### config.mk
export PLATFORM = asap7
export DESIGN_NAME = regfile_param
export DESIGN_NICKNAME = d
export VERILOG_FILES = /design/src/rtl/regfile_param.sv
export SDC_FILE = /design/constraint.sdc
export NUM_CORES = 1
export LEC_CHECK = 0
export BUFFER_PORTS_ARGS = -buffer_cell BUFx4_ASAP7_75t_R
export CAP_MARGIN = 10
export CORE_MARGIN = 1.5
export CORE_UTILIZATION = 40
export CORNER = WC
export DETAILED_ROUTE_END_ITERATION = 12
export PLACE_DENSITY = 0.54
export SYNTH_ARGS = -nofsm -noshare
export SYNTH_HDL_FRONTEND = slang
export SYNTH_SLANG_ARGS = --single-unit
### constraint.sdc
# times in ps, capacitances in fF
create_clock -name clk -period 690 [get_ports clk]
set_clock_uncertainty 15 [all_clocks]
set_input_delay 103.5 -clock clk [delete_from_list [all_inputs] [get_ports clk]]
set_output_delay 103.5 -clock clk [all_outputs]
set_load 0.5 [all_outputs]
### src/rtl/regfile_param.sv
// Parameterised register file with x0 hardwiring, write-through bypass,
// a per-register pending-write scoreboard and a post-reset clear sequence.
module regfile_param #(
  parameter int XLEN = 32,
  parameter int NREG = 32,
  parameter int AW   = 5
) (
  input  logic            clk,
  input  logic            reset,
  input  logic [AW-1:0]   rs1,
  input  logic [AW-1:0]   rs2,
  output logic [XLEN-1:0] rd_data1,
  output logic [XLEN-1:0] rd_data2,
  input  logic            regWr,
  input  logic [AW-1:0]   ws,
  input  logic [XLEN-1:0] wr_data,
  input  logic            rsv_en,
  input  logic [AW-1:0]   rsv_rd,
  output logic            busy1,
  output logic            busy2,
  output logic            init_done
);

  typedef enum logic {CLEAR, RUN} state_t;

  localparam logic [AW-1:0] LAST = AW'(NREG - 1);

  state_t          state_q;
  state_t          state_d;
  logic [AW-1:0]   clr_idx;
  logic            clr_we;
  logic            run;
  logic            wr_acc;
  logic            rsv_acc;
  logic            byp1;
  logic            byp2;
  logic [NREG-1:0] sb;
  logic [XLEN-1:0] regs [NREG];

  always_ff @(posedge clk or negedge reset) begin
    if (!reset) begin
      state_q   <= CLEAR;
      clr_idx   <= '0;
      init_done <= 1'b0;
    end else begin
      state_q   <= state_d;
      init_done <= (state_d == RUN);
      if (state_q == CLEAR)
        clr_idx <= clr_idx + 1'b1;
    end
  end

  always_comb begin
    state_d = state_q;
    unique case (state_q)
      CLEAR: if (clr_idx == LAST) state_d = RUN;
      RUN:   state_d = RUN;
      default: state_d = CLEAR;
    endcase
  end

  always_comb begin
    clr_we = (state_q == CLEAR);
    run    = (state_q == RUN);
  end

  assign wr_acc  = run && regWr && (ws != '0);
  assign rsv_acc = run && rsv_en && (rsv_rd != '0);
  assign byp1    = wr_acc && (ws == rs1);
  assign byp2    = wr_acc && (ws == rs2);

  // Array is deliberately unreset; the CLEAR walk zeroes it.
  always_ff @(posedge clk) begin
    if (clr_we)
      regs[clr_idx] <= '0;
    else if (wr_acc)
      regs[ws] <= wr_data;
  end

  // Set is applied after clear so a reissued producer keeps the bit.
  always_ff @(posedge clk or negedge reset) begin
    if (!reset) begin
      sb <= '0;
    end else begin
      if (wr_acc)
        sb[ws] <= 1'b0;
      if (rsv_acc)
        sb[rsv_rd] <= 1'b1;
    end
  end

  always_comb begin
    rd_data1 = '0;
    rd_data2 = '0;
    if (run && rs1 != '0)
      rd_data1 = byp1 ? wr_data : regs[rs1];
    if (run && rs2 != '0)
      rd_data2 = byp2 ? wr_data : regs[rs2];
  end

  assign busy1 = run && sb[rs1] && !byp1;
  assign busy2 = run && sb[rs2] && !byp2;

endmodule

After elaboration in Yosys (flattened, before gate mapping)
Memory sizes are Yosys's and may differ from the RTL's. Index checks and enable logic that the tools add are counted.

$add $sub $neg: 1. Multipliers: 0. Divide/modulo/power cells: 0. $lt $le $gt $ge: 6. Equal/unequal tests: 3. Shift-type cells: 0. Multiplexer cells: 23. Bitwise logic cells: 4. Reduce and logical (&&, ||, !) cells: 21.

Operators with widths (count): $mux 32 (7); $and 32x32->32 (1); $not 32->32 (1); $or 32x32->32 (1); $reduce_or 32->1 (1); $lt 5x6->1 const B (4); $reduce_bool 5->1 (4); $logic_and 1x1->1 (14); $bmux 1 s5 (2); $demux 1 s5 (2); $eq 5x5->1 (2); $ge 5x1->1 const B (2); $mux 1 (10); $add 5x1->5 const B (1); $eq 5x5->1 const B (1); $mux 5 (1); $logic_not 1->1 (2); $pmux 1 s2 (1); $not 1->1 (1).

Register bits: 38. Bits in latches: 0. Memory bits (writable): 1024. ROM bits: 0. Bits of input ports: 56. Memories kept: 1.

Memories: regs (depth 32, bits a word 32, read ports 2, clocked after memory_dff 0, wr ports 1, line 38) `logic [XLEN-1:0] regs [NREG];`.

Longest topological paths before layout
Gate-level depths: netlist of run 1.

Depth after elaboration: 9. Depth in mapped cells: 12. Gate-level depth less buffers: 7.

Least setup slack after synthesis of run 1
OpenSTA, ideal clock, no wires.

Kind: input -> output. From: in rs2[0]. To: out rd_data2[13]. Arrival time: 542.6 ps. Data required time: 571.5 ps. Slack: 28.9 ps. Cell stages on the path: 10. Buffers on the path: 5. Cell sequence: BUFx2 -> BUFx2 -> BUFx2 -> BUFx2 -> BUFx2 -> NAND2x1 -> OA211x2 -> OR4x1 -> AND4x1 -> AO22x1.

Word-level cells in the longest chain between the ends: 4. Elaborated cells between the ends (all ways): 7. Classes of those cells: eq/ne: 1; mux: 2; reduce/logical: 3; memory: 1.

RTL lines: start: declaration (line 11) `input logic [AW-1:0] rs2,`; branches (longest 3 deep; another with $mem_v2 32x32); $mux 32 * (line 97) `if (run && rs2 != '0)`; end: declaration (line 13) `output logic [XLEN-1:0] rd_data2,`.

Mark *: on every way between the ends.

Worst setup path in the final report of run 1
From: in rs1[0]. To: out rd_data1[2].

Word-level cells in the longest chain between the ends: 4. Elaborated cells between the ends (all ways): 7. Classes of those cells: eq/ne: 1; mux: 2; reduce/logical: 3; memory: 1.

RTL lines: start: declaration (line 10) `input logic [AW-1:0] rs1,`; branches (longest 3 deep; another with $mem_v2 32x32); $mux 32 * (line 95) `if (run && rs1 != '0)`; end: declaration (line 12) `output logic [XLEN-1:0] rd_data1,`.

Marked as above.

==> results of run 1 <==
[power by group]
part / internal [W] / switching (W) / leakage (nW)
registers: 0.00156 / 0.0000749 / 2770
clock network: 0.000900 / 0.000544 / 796
logic: 0.000333 / 0.000315 / 9260
total: 0.00279 / 0.000934 / 12800
[layer usage]
| metal | global-route usage, % | vias to the layer above | part of all wire (%) |
|---|---|---|---|
| M1 | - | 25147 | - |
| M2 | 31.7 | 40031 | 39 |
| M3 | 26.8 | 4555 | 48 |
| M4 | 2.59 | 333 | 10 |
| M5 | 1.86 | 8 | 2.1 |
| M6 | 0.0367 | 2 | 0.028 |
| M7 | 0 | - | 0 |
[layout by cell type (no fill, tap or decap), drive strengths merged]
| cell | instances |
|---|---|
| AOI211 | 215 |
| NAND2 | 729 |
| NAND3 | 2 |
| AO32 | 24 |
| AND3 | 46 |
| TIEHI | 37 |
| NOR3 | 1 |
| AO222 | 2 |
| DFFHQN | 1024 |
| OR2 | 225 |
| OAI22 | 2 |
| AO21 | 1194 |
| NOR2 | 952 |
| OAI21 | 27 |
| BUF | 876 |
| DFFASRHQN | 37 |
| AOI221 | 1 |
| OR5 | 2 |
| CKINVDC | 1 |
| OA211 | 797 |
| AO33 | 7 |
| OR4 | 250 |
| XOR2 | 3 |
| AND2 | 322 |
| XNOR2 | 8 |
| AO221 | 4 |
| INV | 353 |
| AO22 | 16 |
| OA21 | 114 |
| OA22 | 1 |
| AND4 | 50 |
| OA33 | 4 |
| AND5 | 18 |
| OR3 | 25 |
| AOI21 | 32 |
[sequential cells by signal, indices dropped and copies added (netlist names)]
register  cells
regs       1024
sb           31
clr_idx       5
run           1
[path summary, 6_finish.rpt]
kind	from	endpoint	slack [ps]	depth (start not counted)
hold reg to reg	regs[0][27]$_DFFE_PP_	regs[0][27]$_DFFE_PP_	66	1
min in group asynchronous	reset	sb[19]$_DFF_PN0_	33	4
setup / recovery	rs1[0]	rd_data1[2]	-8	11
max in group asynchronous	reset	clr_idx[4]$_DFFE_PN0N_	578	4
setup reg to reg	run$_DFF_PN0_	regs[22][2]$_DFFE_PP_	40	11
hold / removal	rsv_rd[2]	sb[19]$_DFF_PN0_	20	3
[metrics by stage]
step	instances	power, W	setup TNS [ps]
3_3_place_gp	7678	0.00231	-272
6_report	7834	0.00374	-43.8
2_1_floorplan	7278	0.00216	0
5_1_grt	7834	0.00382	-153
4_1_cts	7813	0.00373	-12.0
3_5_place_dp	7678	0.00232	-332
[cell type report]
class	count	share of cell area (%)
clock buffer	110	3.69
timing repair buffer	766	8.79
clock inverter	11	0.101
tap	433	1.31
tie	37	0.168
inverter	343	1.61
multi-input combinational	5073	51.9
sequential	1061	32.4
[repair_timing]
item	CTS	global route
endpoints found under the setup margin	40	59
endpoints found under the hold margin	40	0
cloned	1	7
hold buffers	6	0
setup buffers	7	14
pin swaps	2	15
[kinds of logic after synthesis]
group / Yosys count / synth area share, %
buf+inv: 1107 / 8.50
flops: 1061 / 35.3
simple gates: 2622 / 26.5
compound gates: 2440 / 29.6
other cells: 1 / 0.00493
xor+xnor: 11 / 0.199
[critical path, stage by stage]
cell and delay [ps]:
BUFx12 38, BUFx12f 47, BUFx12f 34, BUFx6f 32, OR2x2 35, OA211x2 56, AOI211x1 29, OR4x1 40
AND5x1 70, AO21x1 32, BUFx4 34
==> results by group, run 1 <==
Synthesis
  – Syn Area/Cell: 0.122 um2
  – Total of warnings raised by yosys: 1
  – Distinct cells, synth: 41
  – Async SR Flop Fraction: 3.49%
  – Number of synthesized register bits: 1,061
  – Synth area leader: DFFHQNx1
  – Top post-synthesis cells by area: DFFHQNx1 34%, AO21x1 12%, OA211x2 10%, NOR2x1 9.4%, NAND2x1 7.2%
  – Gate Count Post-Synth: 7,242
  – Top post-synthesis cells by count: 1,166 x AO21x1, 1,024 x DFFHQNx1, 952 x NOR2x1
  – Count leader, synth: AO21x1
  – Synth top area share: 33.7%
  – Cell area after synthesis: 887 um2
  – Primary FF master, synth: DFFHQNx1
  – Share of the yosys chip area belonging to registers: 35.3%

Final layout
  – Footprint of the multi-input gates: 501 um2
  – Area delta synth->final: 8.77%
  – Reg area: 313 um2
  – Layout Nets: 7,405
  – Share of cells above drive strength 1: 32.9%
  – Util after Layout: 43.9%
  – Diodes inserted: 0
  – Post-route cell area: 964 um2
  – Fillers: 10,813

Global route
  – Aggregate global-route resource usage: 13.0%
  – Vias in the first global route: 58,283
  – First-pass GRT wire length: 39,200 um
  – Grt total ovfl: 0
  – Largest net degree at the start of global routing: 46

Timing
  – Min Tclk post-route: 698 ps
  – Final Hold Viols: 0
  – Peak Freq: 1430 MHz
  – Period utilization: 101%
  – Worst Max-Slew Pin Slew: 250 ps
  – Max-slew violation count: 0
  – RSZ-0062 raised after global routing: true
  – Final worst slack: -7.69 ps
  – Slew headroom: 21.9%
  – Count of final setup violators: 13
  – Hold WS: 20.0 ps

Die
  – Initial Utilization: 40.4%
  – Core area: 2200 um2
  – DIE AREA: 2510 um2
  – Num rows: 173
  – Die Y: 50.1 um
  – Chip width: 50.1 um
  – Ports: 123

CTS
  – Clock root buffer: BUFx16f
  – CTS tree: built
  – Num CTS Buffers: 67
  – CTS clock-pin slew for the worst setup and hold paths: 20 ps
  – Max clock buf depth: 3
  – Clk sink count: 1,061
  – H-tree Lvls: 3
  – Clock insertion delay at the later pin of the skew report: 131 ps

Routing
  – Number of routed nets with antenna violations: 0
  – Post-route DRC: 0
  – Final wirelength: 28,400 um
  – Starting DRT DRC Count: 1,809
  – Routed length on M2: 11,100 um
  – Via count: 70,076
  – M4 wire len: 2960 um
  – M3 WL: 13,700 um
  – Routed len/inst: 3.63 um
  – Via/cell ratio: 8.95
  – DRT Pass-1 Iters: 5

Worst hold path
  – Hold WC Path Type: input pin to register

Status
  – Failing checks: setup timing
  – Status: complete, but fails checks

Setup path
  – Crit start category: input pin
  – Setup Crit Path Kind: input pin to primary output
  – Required time of the critical path: 572 ps
  – CP max FO: 11
  – CP endpoint kind: primary output
  – CP Data Arrival Time: 579 ps

Power
  – Pleak: 12,800 nW
  – Max VDD drop: 2.12 mV
  – Pwr/cell area: 3870 nW/um2

Flow run
  – Max_cap viols: 0

Placement
  – Setup WS pre-CTS: -20.6 ps
  – Routability cong.: 0.592
  – # port buffers: 122
  – Placed instance area: 918 um2
  – Detailed Place HPWL: 19,600 um
Power figures use the tool's default switching activity.
==> run 2: changes to the inputs <==
- BUFFER_PORTS_ARGS: -buffer_cell BUFx4_ASAP7_75t_R -> unset
- DONT_BUFFER_PORTS: unset -> 1
==> results by group, run 2 (synthesis results as in run 1) <==
Global route
  – Largest net degree at the start of global routing: 166
  – Grt total ovfl: 0
  – Vias in the first global route: 56,971
  – Aggregate global-route resource usage: 13.2%
  – First-pass GRT wire length: 39,400 um

Routing
  – Final wirelength: 29,100 um
  – Via count: 69,003
  – Number of routed nets with antenna violations: 0
  – Routed len/inst: 3.89 um
  – Via/cell ratio: 9.24
  – Post-route DRC: 0
  – Starting DRT DRC Count: 1,856
  – DRT Pass-1 Iters: 4

CTS
  – CTS clock-pin slew for the worst setup and hold paths: 21 ps
  – Clock insertion delay at the later pin of the skew report: 133 ps
  – Max clock buf depth: 3
  – CTS tree: built
  – Num CTS Buffers: 67
  – Clock root buffer: BUFx16f
  – Clk sink count: 1,061
  – H-tree Lvls: 3

Timing
  – Worst Max-Slew Pin Slew: 424 ps
  – Slew headroom: -32.4%
  – Min Tclk post-route: 765 ps
  – Final worst slack: -75.4 ps
  – Final Hold Viols: 0
  – Peak Freq: 1310 MHz
  – Final TNS setup: -1972 ps
  – Period utilization: 111%
  – Count of final setup violators: 42
  – RSZ-0062 raised after global routing: true
  – Max-slew violation count: 57

Final layout
  – Area delta synth->final: 4.98%
  – Share of cells above drive strength 1: 29.3%
  – Max FFs per register: 1,024
  – Biggest register: regs
  – Most common cell after layout, fill and taps aside: AO21x1
  – Diodes inserted: 0
  – Most frequent cells in the layout: 1,164 x AO21x1, 1,024 x DFFHQNx1, 951 x NOR2x1
  – Layout Nets: 7,039
  – Non-filler cells, final: 7,466
  – Top flop regs: regs: 1024 flops, sb: 31 flops, clr_idx: 5 flops

Setup path
  – Setup Crit Path Kind: input pin to primary output
  – Required time of the critical path: 572 ps
  – CP endpoint kind: primary output
  – Terminus of the critical flop-to-flop path: regs[4][13]$_DFFE_PP_
  – R2R Setup Slk: 13 ps
  – CP Data Arrival Time: 647 ps
  – FF-to-FF Start: run$_DFF_PN0_
  – Crit start category: input pin
  – R2r worst-path depth: 8
  – CP max FO: 144

Power
  – Pwr/cell area: 3940 nW/um2
  – Max VDD drop: 2.40 mV
  – Power Total: 0.00367 W
  – Pleak: 12,100 nW

Die
  – DIE AREA: 2510 um2
  – Chip width: 50.1 um
  – Core area: 2200 um2
  – Die Y: 50.1 um
  – Ports: 123
  – Initial Utilization: 40.4%
  – Num rows: 173

Placement
  – # port buffers: 0
  – Setup WS pre-CTS: -94.3 ps
  – Dpl cells: 7,281
  – Detailed Place HPWL: 17,700 um
  – Routability cong.: 0.583

Worst hold path
  – Hold path startpoint: rsv_rd[1]
  – Hold path endpoint: sb[1]$_DFF_PN0_
  – Hold WC Path Type: input pin to register
  – WHS Path Cells: 4

Status
  – Failing checks: slew limit, setup timing
  – Status: complete, but fails checks

Flow run
  – Max_cap viols: 0
-- run 2: worst max path at each step --
stage | from | end | slack [ps] | depth (start not counted)
finish | rs2[1] | rd_data2[25] | -75 | 7
global route | rs2[1] | rd_data2[26] | -57 | 6
floorplan | rs2[0] | rd_data2[13] | 29 | 10
CTS | run$_DFF_PN0_ | rd_data1[1] | -6 | 8
detailed placement | rs1[0] | rd_data1[8] | -94 | 8
global placement | rs1[0] | rd_data1[21] | -104 | 8
-- run 2: cell type report --
class	instances	area (um2)
multi-input combinational	5073	502
tie	37	1.62
sequential	1061	313
clock buffer	108	35.1
clock inverter	11	0.948
tap	433	12.6
fill	10775	1270
timing repair buffer	400	50.6
inverter	343	15.4
-- run 2: where the power goes --
| group | switching (W) | internal, W |
|---|---|---|
| combinational | 0.000294 | 0.000299 |
| clock | 0.000544 | 0.000888 |
| sequential | 0.0000752 | 0.00156 |
| total | 0.000913 | 0.00274 |
-- run 2: routing by layer --
metal / up-vias / wire, um / part of all wire (%) / track usage [%]
M7: - / 12 / 0.041 / 0.0507
M6: 2 / 5 / 0.017 / 0.0245
M5: 4 / 652 / 2.2 / 2.21
M4: 440 / 3160 / 11 / 3.31
M3: 4682 / 14200 / 49 / 27.4
M2: 39462 / 11000 / 38 / 30.9
M1: 24413 / - / - / -
-- run 2: per-stage QoR --
stage	utilization [%]	hold WS, ps	instance area (um2)
3_3_place_gp	39.9	61.6	877
5_1_grt	42.4	13.3	931
4_1_cts	42.1	0.106	924
2_1_floorplan	-	60.3	888
3_5_place_dp	39.9	61.9	877
6_report	42.4	20.1	931
-- run 2: critical path, cell delays in order --
cell and delay [ps]:
NOR2x1 76, BUFx6f 64, BUFx2 69, OA211x2 65, OR4x1 69, AND4x1 41, AO32x1 52
-- run 2: repair_timing --
item / in CTS / in global routing
setup endpoints to repair: 49 / 93
endpoints found under the hold margin: 73 / 0
cloned: 17 / 12
pin swaps: 3 / 16
setup buffers: 11 / 6
hold buffers: 19 / 0
==> run 3: changes to the inputs <==
- ABC_AREA: unset -> 1
==> results by group, run 3 <==
Routing
  – DRT Pass-1 Iters: 5
  – Via/cell ratio: 8.90
  – Routed len/inst: 3.79 um
  – Final wirelength: 36,500 um
  – Post-route DRC: 0
  – Via count: 85,502
  – Starting DRT DRC Count: 1,084
  – Number of routed nets with antenna violations: 0

Setup path
  – Required time of the critical path: 572 ps
  – Worst-path cell chain: BUFx24 -> BUFx24 -> BUFx16f -> NAND2x1 -> AOI21x1 -> AOI21x1 -> OAI21x1 -> NOR2x1 -> NOR2x1 -> NAND2x1 -> AOI21x1
  – Cell repeated most along the worst path: AOI21x1
  – CP Data Arrival Time: 593 ps
  – R2R Setup Slk: 19 ps
  – Worst path max stage delay: 69 ps
  – CP endpoint kind: primary output
  – Crit start category: input pin
  – Slowest CP cell: BUFx24
  – CP max FO: 62
  – Setup Crit Path Kind: input pin to primary output

Synthesis
  – Top post-synthesis cells by area: DFFHQNx1 28%, OAI21x1 26%, NOR2x1 7.6%, AOI21x1 6.3%, NAND2x1 5.6%
  – Share of the yosys chip area belonging to registers: 29.2%
  – Syn Area/Cell: 0.117 um2
  – Total of warnings raised by yosys: 1
  – Synth top area share: 27.9%
  – Async SR Flop Fraction: 3.49%
  – Count leader, synth: OAI21x1
  – Cell area after synthesis: 1070 um2
  – Distinct cells, synth: 38
  – Largest family of logic cells by synthesized area: compound AO/OA/AOI/OAI gates
  – Number of synthesized register bits: 1,061
  – Top post-synthesis cells by count: 2,378 x OAI21x1, 1,077 x INVx1, 1,024 x DFFHQNx1
  – Simple-gate share of the synthesized area: 15.1%
  – Gate Count Post-Synth: 9,155
  – XOR/XNOR Fraction of Synth Area: 0.209%
  – Primary FF master, synth: DFFHQNx1
  – Adder-cell share of the synthesized area: 0%
  – Compound-cell area share of the yosys netlist: 44.9%
  – Synth area leader: DFFHQNx1

CTS
  – CTS clock-pin slew for the worst setup and hold paths: 21 ps
  – Clock insertion delay at the later pin of the skew report: 135 ps
  – H-tree Lvls: 3
  – Num CTS Buffers: 70
  – Clk sink count: 1,061
  – Clock root buffer: BUFx16f
  – Max clock buf depth: 3
  – CTS tree: built

Power
  – Pleak: 14,300 nW
  – Clock network fraction of total power: 38.5%
  – Power Total: 0.00386 W
  – Pint: 0.00273 W
  – Seq pwr share: 40.8%
  – Gate power share: 20.8%
  – Sw Share: 29.0%
  – NetSw: 0.00112 W
  – Max VDD drop: 2.35 mV
  – Pwr/cell area: 3390 nW/um2

Die
  – Chip width: 54.8 um
  – Ports: 123
  – Core area: 2670 um2
  – Num rows: 191
  – Die Y: 54.8 um
  – Initial Utilization: 40.2%
  – DIE AREA: 3000 um2

Final layout
  – Area delta synth->final: 6.46%
  – Most frequent cells in the layout: 2,378 x OAI21x1, 1,064 x INVx1, 1,024 x DFFHQNx1
  – Diodes inserted: 0
  – Max FFs per register: 1,024
  – Biggest register: regs
  – Layout Nets: 9,036
  – Most common cell after layout, fill and taps aside: OAI21x1
  – Share of cells above drive strength 1: 16.3%
  – Top flop regs: regs: 1024 flops, sb: 31 flops, clr_idx: 5 flops

Global route
  – M2 usage: 31.6%
  – Largest net degree at the start of global routing: 172
  – First-pass GRT wire length: 49,400 um
  – GR Util M3: 29.2%
  – GRT busiest layer: M2
  – Grt M4 use: 3.55%
  – Vias in the first global route: 71,157
  – Aggregate global-route resource usage: 13.8%
  – Grt total ovfl: 0

Timing
  – Period utilization: 103%
  – Slew headroom: 4.82%
  – Hold WS: 21.3 ps
  – Final worst slack: -22.0 ps
  – Max-slew violation count: 0
  – Peak Freq: 1400 MHz
  – Count of final setup violators: 27
  – Final Hold Viols: 0
  – Worst Max-Slew Pin Slew: 305 ps
  – Min Tclk post-route: 712 ps

Worst hold path
  – Hold WC Path Type: input pin to register

Placement
  – Detailed Place HPWL: 22,400 um
  – Routability cong.: 0.591
  – # port buffers: 0

Status
  – Status: complete, but fails checks
  – Failing checks: setup timing

Flow run
  – Max_cap viols: 0
==> run 3: kinds of logic (layout without fill, tap and decap cells) <==
kind of cell,count (synthesis),after routing
compound gates,4319,4319
xor+xnor,14,14
simple gates,1799,1799
flops,1061,1061
other cells,1,37
buf+inv,1961,1803
==> run 3: worst paths after layout <==
kind,startpoint,end,depth (start not counted)
max,rs2[0],rd_data2[15],11
min,wr_data[5],regs[17][5]$_DFFE_PP_,2
max reg2reg,run$_DFF_PN0_,regs[6][8]$_DFFE_PP_,12
min reg2reg,regs[0][17]$_DFFE_PP_,regs[0][17]$_DFFE_PP_,1
max in group asynchronous,reset,clr_idx[1]$_DFFE_PN0N_,5
min in group asynchronous,reset,sb[12]$_DFF_PN0_,5
==> run 3: cell type report <==
cell class	instances	area, um2
Fill cell	13271	1530
Multi-Input combinational cell	6132	647
Sequential cell	1061	313
Timing Repair Buffer	588	77.1
Inverter	1090	48.5
Clock buffer	106	35.5
Tap cell	575	16.8
Clock inverter	19	2.26
Tie cell	37	1.62
==> run 3: stage by stage <==
stage	util (%)	setup TNS [ps]	std cells	instance area, um2	worst slack (ps)
after floorplan	-	0	9191	1070	84.3
after global placement	40.5	-4249	9392	1080	-128
after detailed placement	40.5	-4160	9392	1080	-140
after CTS	42.3	0	9569	1130	5.28
after global routing	42.8	-9.34	9608	1140	-3.39
final	42.8	-205	9608	1140	-22.0
==> run 3: worst max-delay path, delay by kind of cell <==
| kind | cells | cell delay [ps] |
|---|---|---|
| buf+inv | 3 | 187 |
| simple gates | 4 | 128 |
| compound gates | 4 | 84 |
==> run 3: per-layer routing <==
layer / share of wire [%] / routed length (um) / vias up
M1: - / - / 29659
M2: 36 / 13300 / 49568
M3: 50 / 18300 / 5792
M4: 11 / 4020 / 481
M5: 2.2 / 810 / 2
M6: 0 / 0 / 0
M7: 0 / 0 / -
==> run 3: what timing repair did <==
| item | 4_1_cts | 5_1_grt |
|---|---|---|
| hold buffers | 24 | 0 |
| endpoints found under the setup margin | 65 | 102 |
| hold endpoints to repair | 72 | 0 |
| pin swaps | 13 | 37 |
| setup buffers | 11 | 10 |
| cloned | 17 | 25 |
==> run 3: power groups by stage <==
stage	registers [W]	logic (W)	clock network, W
after CTS	0.00158	0.000770	0.00149
after global routing	0.00158	0.000830	0.00153
final	0.00157	0.000802	0.00149
after floorplan	0.00162	0.000629	0
after global placement	0.00162	0.000744	0
after detailed placement	0.00162	0.000749	0
